===== config.mk =====
export PLATFORM = ihp-sg13g2
export DESIGN_NAME = dma_axi_rd_stream
export DESIGN_NICKNAME = d
export VERILOG_FILES = /design/src/rtl/dma_axi_rd_stream.sv
export SDC_FILE = /design/constraint.sdc
export NUM_CORES = 1
export LEC_CHECK = 0
export ABC_AREA = 0
export BUFFER_PORTS_ARGS = -buffer_cell sg13g2_buf_2
export CAP_MARGIN = 20
export CORE_ASPECT_RATIO = 0.75
export CORE_MARGIN = 20
export CORE_UTILIZATION = 52
export DETAILED_ROUTE_END_ITERATION = 6
export PLACE_DENSITY_LB_ADDON = 0.15
export SYNTH_ARGS = -nofsm -noshare
export SYNTH_HDL_FRONTEND = slang
export SYNTH_SLANG_ARGS = --single-unit

===== constraint.sdc =====
create_clock -name clk -period 2.1 [get_ports clk]
set_input_delay 0.105 -clock clk [delete_from_list [all_inputs] [get_ports clk]]
set_output_delay 0.105 -clock clk [all_outputs]
set_load 0.03 [all_outputs]

===== src/rtl/dma_axi_rd_stream.sv =====
// AXI4 read-DMA master: splits a word-count transfer into INCR bursts (max MAX_BURST,
// never crossing 4 KB) and streams the read data to a valid/ready sink.
module dma_axi_rd_stream #(
    parameter int ADDR_W    = 32,
    parameter int DATA_W    = 32,
    parameter int LEN_W     = 16,
    parameter int MAX_BURST = 16
) (
    input  logic              clk,
    input  logic              rst,
    input  logic              start,
    input  logic [ADDR_W-1:0] start_addr,
    input  logic [LEN_W-1:0]  total_len,
    output logic              busy,
    output logic              done,
    output logic              error,
    output logic              out_valid,
    output logic [DATA_W-1:0] out_data,
    output logic              out_last,
    input  logic              out_ready,
    output logic [3:0]        m_axi_arid,
    output logic [ADDR_W-1:0] m_axi_araddr,
    output logic [7:0]        m_axi_arlen,
    output logic [2:0]        m_axi_arsize,
    output logic [1:0]        m_axi_arburst,
    output logic              m_axi_arlock,
    output logic [3:0]        m_axi_arcache,
    output logic [2:0]        m_axi_arprot,
    output logic [3:0]        m_axi_arqos,
    output logic              m_axi_arvalid,
    input  logic              m_axi_arready,
    input  logic [DATA_W-1:0] m_axi_rdata,
    input  logic [1:0]        m_axi_rresp,
    input  logic              m_axi_rlast,
    input  logic              m_axi_rvalid,
    output logic              m_axi_rready
);

    localparam int SIZE = $clog2(DATA_W / 8);
    localparam int CW   = ((LEN_W > 13) ? LEN_W : 13) + 1;

    typedef enum logic [1:0] {IDLE, CALC, ADDR, DATA} state_t;

    state_t            state;
    logic [ADDR_W-1:0] addr;
    logic [LEN_W-1:0]  remaining;
    logic [8:0]        beats_q;
    logic [7:0]        arlen_q;
    logic [7:0]        beat_cnt;

    logic [CW-1:0]     to4k;
    logic [CW-1:0]     lim;
    logic [8:0]        beats_c;
    logic              accept;
    logic              last_of_burst;
    logic              beat_err;

    // Burst size is the smallest of words left, MAX_BURST and beats up to the next 4 KB page.
    always_comb begin
        to4k = CW'((13'd4096 - {1'b0, addr[11:0]}) >> SIZE);
        lim  = CW'(remaining);
        if (lim > CW'(MAX_BURST)) lim = CW'(MAX_BURST);
        if (lim > to4k)           lim = to4k;
        beats_c = 9'(lim);
    end

    assign accept        = (state == DATA) && m_axi_rvalid && out_ready;
    assign last_of_burst = (beat_cnt == arlen_q);
    assign beat_err      = (m_axi_rresp != 2'b00) || (m_axi_rlast != last_of_burst);

    assign m_axi_arid    = 4'd0;
    assign m_axi_araddr  = addr;
    assign m_axi_arlen   = arlen_q;
    assign m_axi_arsize  = 3'(SIZE);
    assign m_axi_arburst = 2'b01;
    assign m_axi_arlock  = 1'b0;
    assign m_axi_arcache = 4'h2;
    assign m_axi_arprot  = 3'b010;
    assign m_axi_arqos   = 4'd0;

    // Zero-latency data path: the sink's ready is the AXI ready while a burst is open.
    assign out_valid    = (state == DATA) && m_axi_rvalid;
    assign out_data     = m_axi_rdata;
    assign out_last     = out_valid && (remaining == LEN_W'(1));
    assign m_axi_rready = (state == DATA) && out_ready;

    // NOTE: all state here uses non-blocking assignments so every register samples pre-edge values.
    always_ff @(posedge clk or posedge rst) begin
        if (rst) begin
            state         <= IDLE;
            addr          <= '0;
            remaining     <= '0;
            beats_q       <= '0;
            arlen_q       <= '0;
            beat_cnt      <= '0;
            busy          <= 1'b0;
            done          <= 1'b0;
            error         <= 1'b0;
            m_axi_arvalid <= 1'b0;
        end else begin
            done <= 1'b0;
            case (state)
                IDLE: begin
                    if (start) begin
                        addr      <= start_addr;
                        remaining <= total_len;
                        error     <= 1'b0;
                        if (total_len == '0) begin
                            done <= 1'b1;
                        end else begin
                            busy  <= 1'b1;
                            state <= CALC;
                        end
                    end
                end
                CALC: begin
                    beats_q       <= beats_c;
                    arlen_q       <= 8'(beats_c - 9'd1);
                    m_axi_arvalid <= 1'b1;
                    state         <= ADDR;
                end
                ADDR: begin
                    if (m_axi_arready) begin
                        m_axi_arvalid <= 1'b0;
                        beat_cnt      <= '0;
                        state         <= DATA;
                    end
                end
                DATA: begin
                    if (accept) begin
                        beat_cnt  <= beat_cnt + 8'd1;
                        remaining <= remaining - LEN_W'(1);
                        if (beat_err) error <= 1'b1;
                        // The burst ends on beat count; rlast only feeds the error check.
                        if (last_of_burst) begin
                            addr <= addr + (ADDR_W'(beats_q) << SIZE);
                            if (remaining == LEN_W'(1)) begin
                                done  <= 1'b1;
                                busy  <= 1'b0;
                                state <= IDLE;
                            end else begin
                                state <= CALC;
                            end
                        end
                    end
                end
                default: state <= IDLE;
            endcase
        end
    end

endmodule

==> flow_summary_export.csv, run 1 <==
group,metric,value,unit
sta,hold_viol,0,
sta,setup_viol,0,
yosys,synthDominantCellAreaShare,0.399,
drt,drc,0,
min_path,hold_class,"in -> reg",
yosys,ys_types,34,
power,cellLeakagePower,441,nW
yosys,ys_ff_latch,72,
place,numPlacedInstances,738,
cts,cts_root_buf,"buf_8",
floorplan,tapCellCount,0,
power,vdd_ir_drop_max,9520,µV
yosys,yosys_warnings,1,
drt,avgRoutedWirePerCell,27.0,µm
sta,period_needed,1.92,ns
sta,fin_crit_sh,0.916,
yosys,synth_top_cells_by_area,"dfrbpq_1 (40%), buf_1 (7.8%), o21ai_1 (7.7%), a21oi_1 (4.5%), nor2_1 (4.0%)",
cells_and_area,insertedDiodeCount,0,
sta,max_freq,520,MHz
yosys,avgSynthCellArea,13.4,µm²
cells_and_area,fillCellCount,875,
run_status,status,"complete, but fails checks",
drt,vias,4839,
power,p_int,4.72,mW
cells_and_area,fin_cells,768,
sta,fanout_violations,1,
cts,cts.sinks,72,
global_route,grt_pass1_vias,4924,
critical_path,cp-end-kind,"flip-flop",
floorplan,coreArea,0.0165,mm²
cts,clkLatencyLatePin,0.29,ns
power,p_per_area,703,mW/mm²
power,sequentialPowerShare,0.410,
cells_and_area,register_area,0.00353,mm²
sta,finalMaxSlewViolations,0,
cells_and_area,final_cell_mix,"buf_2 (107), o21ai_1 (75), dfrbpq_1 (72)",
cells_and_area,area_growth,17.9,%
critical_path,cp-start-kind,"flip-flop",
flow_run,cap_violations,0,
cts,cts_tree,"done",
critical_path,crit_type,"reg -> reg",
critical_path,required,2.26,ns
floorplan,rows,29,
global_route,antenna_found_initial,0,
global_route,overflow,0,
power,power_frac_clock,0.223,
sta,fin_worst_skew,0.00770,ns
floorplan,start_util,0.537,
place,gp_congestion,0.554,
yosys,syn_area,0.00885,mm²
cells_and_area,multiInputGateArea,0.00428,mm²
drt,wirelength,20700,µm
cts,ctsHtreeMaxLevel,4,
drt,detail-route-antenna-nets,0,
critical_path,cp.arrival,2.08,ns
sta,tightest_slew,0.361,ns
power,switching_share,0.357,
cts,clk_path_buf_depth,2,
cells_and_area,final_common_cell,"buf_2",
drt,drtPass1Iterations,5,
cells_and_area,drive_above_1_share,0.165,
global_route,track_usage,0.0948,
run_status,violations,"max-fanout violations",
drt,drt_iter0_markers,248,
floorplan,ios,189,
floorplan,dieArea,0.0292,mm²
cts,clkTransAtPathRegs,0.03,ns
yosys,ys_seq_area_frac,0.399,
global_route,grt_pass1_wl,32200,µm
floorplan,die_w,191,µm
yosys,ys.flop_type,"dfrbpq_1",
floorplan,die_h,153,µm
yosys,synth_top_area_cell,"dfrbpq_1",
critical_path,cp_max_fo,8,
sta,relSlewSlack,0.856,
cts,ctsResizeCount,0,
sta,rsz0062_at_grt,"false",
sta,tns,0,ns
yosys,synthCells,659,
power,p_comb_frac,0.367,
cells_and_area,nets,851,
place,hpwl,16400,µm
place,port_buffers,103,
global_route,grt_max_degree,17,
power,power.switching,2.62,mW
cts,cts_buffers,17,
drt,vias_per_cell,6.30,
cell usage after synthesis (18+ instances only):
master / instances
a21oi_1: 44
a22oi_1: 30
and2_1: 20
buf_1: 95
dfrbpq_1: 72
inv_1: 39
nand2_1: 47
nand3_1: 29
nor2_1: 49
nor3_1: 28
o21ai_1: 75
xnor2_1: 18
sequential cells by signal (all words and copies together), names as in the netlist:
| register | count |
|---|---|
| m_axi_araddr | 32 |
| m_axi_arvalid | 1 |
| error | 1 |
| busy | 1 |
| remaining | 16 |
| state | 2 |
| beats_q | 5 |
| m_axi_arlen | 5 |
| done | 1 |
| beat_cnt | 8 |
power by group through the flow:
stage / Sequential [mW] / Clock, mW / Combinational [mW]
global route: 3.07 / 1.71 / 2.95
detailed placement: 3.02 / 0 / 2.65
global placement: 3.00 / 0 / 2.61
finish: 3.01 / 1.64 / 2.69
CTS: 3.01 / 1.66 / 2.68
floorplan: 3.16 / 0 / 1.74
stage by stage:
stage / util / setup slack [ns] / hold WS [ns] / instance area (µm²) / power, mW
6_report: 0.634 / 0.177 / 0.0125 / 10400 / 7.34
5_1_grt: 0.634 / 0.0312 / 0.000307 / 10400 / 7.72
4_1_cts: 0.634 / 0.211 / 0.00277 / 10400 / 7.35
3_5_place_dp: 0.580 / 0.196 / 0.210 / 9560 / 5.67
3_3_place_gp: 0.580 / 0.279 / 0.210 / 9560 / 5.60
2_1_floorplan: - / 0.300 / 0.201 / 8990 / 4.90
metal layers:
metal,vias up,global-route usage,wire (µm)
Metal5,-,0,0
Metal4,0,0.00261,663
Metal3,149,0.160,9830
Metal2,2209,0.223,10200
Metal1,2481,-,-
repair_timing:
action,CTS,global route
hold buffers,5,0
setup buffers,0,0
endpoints found under the hold margin,5,0
path summary, 6_finish.rpt:
| path | start | endpoint | slack (ns) | depth (start not counted) |
|---|---|---|---|---|
| worst max-delay path | remaining[0]$_DFFE_PP0P_ | m_axi_arlen[1]$_DFFE_PP0P_ | 0.18 | 10 |
| worst min-delay path | total_len[0] | remaining[0]$_DFFE_PP0P_ | 0.01 | 3 |
| worst max register to register | remaining[0]$_DFFE_PP0P_ | m_axi_arlen[1]$_DFFE_PP0P_ | 0.18 | 10 |
| worst min register to register | error$_DFFE_PP0P_ | error$_DFFE_PP0P_ | 0.28 | 2 |
| max in group asynchronous | rst | m_axi_araddr[9]$_DFFE_PP0P_ | 1.34 | 4 |
| min in group asynchronous | rst | error$_DFFE_PP0P_ | 0.17 | 2 |
critical path: stages (launching register included):
cell	delay, ns
dfrbpq_1	0.22
buf_1	0.14
nor2_1	0.25
o21ai_1	0.10
a221oi_1	0.19
a21oi_1	0.13
o21ai_1	0.11
a21oi_1	0.20
buf_1	0.19
nor4_1	0.20
a221oi_1	0.07
layout make-up:
type | count | area share
Tie cell | 21 | 0.0146
Multi-Input combinational cell | 441 | 0.410
Clock buffer | 17 | 0.0718
Timing Repair Buffer | 170 | 0.141
Sequential cell | 72 | 0.338
Inverter | 39 | 0.0203
Clock inverter | 8 | 0.00417
cell families (layout without fill, tap and decap cells):
kind of cell    Yosys count  after routing  share of synthesized area
compound gates          168            168                      0.188
mux                       4              4                    0.00820
simple gates            246            246                      0.249
flops                    72             72                      0.399
xor+xnor                 23             23                     0.0377
buf+inv                 144            234                      0.117
other cells               2             21                    0.00164
No activity file was read; power rests on OpenSTA's default activity.
==> inputs of run 2 (changes only) <==
--- a/config.mk
+++ b/config.mk
@@ -12,7 +12,8 @@
 export CORE_MARGIN = 20
 export CORE_UTILIZATION = 52
 export DETAILED_ROUTE_END_ITERATION = 6
-export PLACE_DENSITY_LB_ADDON = 0.15
+export PLACE_DENSITY = 0.83
+export RECOVER_POWER = 25
 export SYNTH_ARGS = -nofsm -noshare
 export SYNTH_HDL_FRONTEND = slang
 export SYNTH_SLANG_ARGS = --single-unit
==> run 2 against run 1 <==
The flow still finishes with violations (max-fanout violations). Combinational power increased by 3%. Utilization increased by 0.73 points. Critical path depth decreased by 1. Critical path type unchanged.
==> flow_summary_export.csv, run 2 (synthesis results as in run 1) <==
group,metric,value,unit
run_status,status,"complete, but fails checks",
run_status,violations,"max-fanout violations",
global_route,overflow,0,
global_route,track_usage,0.0991,
drt,drc,0,
critical_path,cp-start-kind,"flip-flop",
sta,setup_viol,0,
sta,tns,0,ns
floorplan,tapCellCount,0,
critical_path,timing.rr.start,"remaining[7]$_DFFE_PP0P_",
min_path,min-delay-start,"total_len[13]",
global_route,grt.busiest_layer,"Metal2",
critical_path,r2r_end,"beats_q[0]$_DFFE_PP0P_",
drt,vias,5116,
sta,tightest_slew,0.384,ns
sta,max_freq,500,MHz
cells_and_area,fillCellCount,860,
global_route,grt_use_metal4,0.00644,
global_route,grt_max_degree,17,
cts,clk_path_buf_depth,2,
min_path,hold_class,"in -> reg",
floorplan,coreArea,0.0165,mm²
floorplan,start_util,0.537,
sta,period_needed,2.00,ns
cells_and_area,final_cell_mix,"buf_2 (106), o21ai_1 (75), dfrbpq_1 (72)",
place,gp_congestion,0.546,
cells_and_area,nets,857,
sta,fin_crit_sh,0.953,
floorplan,die_w,191,µm
power,p_per_area,702,mW/mm²
power,cellLeakagePower,435,nW
global_route,use_metal3,0.151,
min_path,whs_path_depth,3,
drt,avgRoutedWirePerCell,27.7,µm
power,total_power,7.41,mW
sta,fin_worst_skew,0.00856,ns
floorplan,die_h,153,µm
global_route,grt_pass1_vias,4999,
place,port_buffers,103,
drt,drtPass1Iterations,5,
cts,clkTransAtPathRegs,0.03,ns
critical_path,worst-r2r-setup-slack,0.1,ns
cells_and_area,area_growth,19.3,%
floorplan,ios,189,
global_route,antenna_found_initial,0,
critical_path,rr_worst_depth,9,
sta,rsz0062_at_grt,"false",
cells_and_area,insertedDiodeCount,0,
critical_path,cp-end-kind,"flip-flop",
cts,cts.sinks,72,
drt,drt_iter0_markers,346,
cts,cts_buffers,17,
global_route,grt_pass1_wl,33600,µm
sta,fanout_violations,1,
global_route,grt_use_metal2,0.251,
floorplan,dieArea,0.0292,mm²
critical_path,required,2.28,ns
sta,relSlewSlack,0.847,
cells_and_area,drive_above_1_share,0.165,
cts,postCtsSetupRepairBufs,0,
cts,ctsResizeCount,0,
cts,cts_root_buf,"buf_8",
floorplan,rows,29,
flow_run,cap_violations,0,
critical_path,cp.arrival,2.19,ns
critical_path,cp_max_fo,7,
min_path,hold_path_end,"remaining[13]$_DFFE_PP0P_",
cells_and_area,final_common_cell,"buf_2",
critical_path,crit_type,"reg -> reg",
cts,ctsHtreeMaxLevel,4,
cts,clkLatencyLatePin,0.30,ns
power,vdd_ir_drop_max,10800,µV
drt,wirelength,21500,µm
drt,detail-route-antenna-nets,0,
drt,vias_per_cell,6.61,
cts,cts_tree,"done",
sta,finalMaxSlewViolations,0,
place,hpwl,16900,µm
cells_and_area,final_util,0.641,
sta,hold_viol,0,
cells_and_area,largest_reg_flops,32,
-- run 2: changes by cell type in the layout (fill, tap and decap cells not counted) --
cell / delta
dlygate4sd3_1: +5
buf_2: -1
buf_8: +2
-- run 2: worst max-delay path, stage by stage (launching register included) --
cell and delay [ns]:
dfrbpq_1 0.22, nor4_1 0.34, nand3_1 0.23, nand2b_1 0.16
nor2_1 0.11, a22oi_1 0.12, a21oi_1 0.22, buf_2 0.18
mux2_1 0.19, mux2_1 0.12
-- run 2: power by group --
group	total, mW	switching [mW]	internal, mW
combinational	2.77	1.80	0.976
clock	1.63	0.475	1.15
sequential	3.01	0.398	2.61
-- run 2: worst max path at each step --
stage | start | endpoint | slack, ns | depth (start not counted)
final | remaining[7]$_DFFE_PP0P_ | beats_q[0]$_DFFE_PP0P_ | 0.1 | 9
after global placement | remaining[7]$_DFFE_PP0P_ | beats_q[0]$_DFFE_PP0P_ | 0.34 | 9
after detailed placement | remaining[7]$_DFFE_PP0P_ | beats_q[0]$_DFFE_PP0P_ | 0.16 | 9
after CTS | remaining[7]$_DFFE_PP0P_ | m_axi_arlen[0]$_DFFE_PP0P_ | 0.16 | 9
after global routing | remaining[7]$_DFFE_PP0P_ | m_axi_arlen[7]$_DFFE_PP0P_ | 0.01 | 10
after floorplan | m_axi_araddr[15]$_DFFE_PP0P_ | m_axi_araddr[29]$_DFFE_PP0P_ | 0.30 | 9
-- run 2: stage by stage --
stage / area, µm² / hold WS (ns) / instances / worst slack [ns]
floorplan: 8990 / 0.201 / 678 / 0.300
global placement: 9600 / 0.210 / 739 / 0.344
detailed placement: 9600 / 0.210 / 739 / 0.161
CTS: 10600 / 0.00586 / 774 / 0.165
global route: 10600 / 0.00680 / 774 / 0.0103
finish: 10600 / 0.0237 / 774 / 0.0985
-- run 2: layout make-up --
class                           instances  area [µm²]  share of cell area
Clock buffer                           17         749              0.0710
Clock inverter                          8        43.5             0.00413
Inverter                               39         212              0.0201
Multi-Input combinational cell        441        4280               0.405
Sequential cell                        72        3530               0.334
Tie cell                               21         152              0.0144
Timing Repair Buffer                  176        1590               0.151
-- run 2: layer usage --
metal | vias up | wire, µm
Metal1 | 2489 | -
Metal2 | 2398 | 11000
Metal3 | 229 | 9280
Metal4 | 0 | 1130
Metal5 | - | 0
-- run 2: timing repair --
action | 4_1_cts | 5_1_grt
hold endpoints to repair | 10 | 0
setup endpoints to repair | 0 | 0
hold buffers | 10 | 0
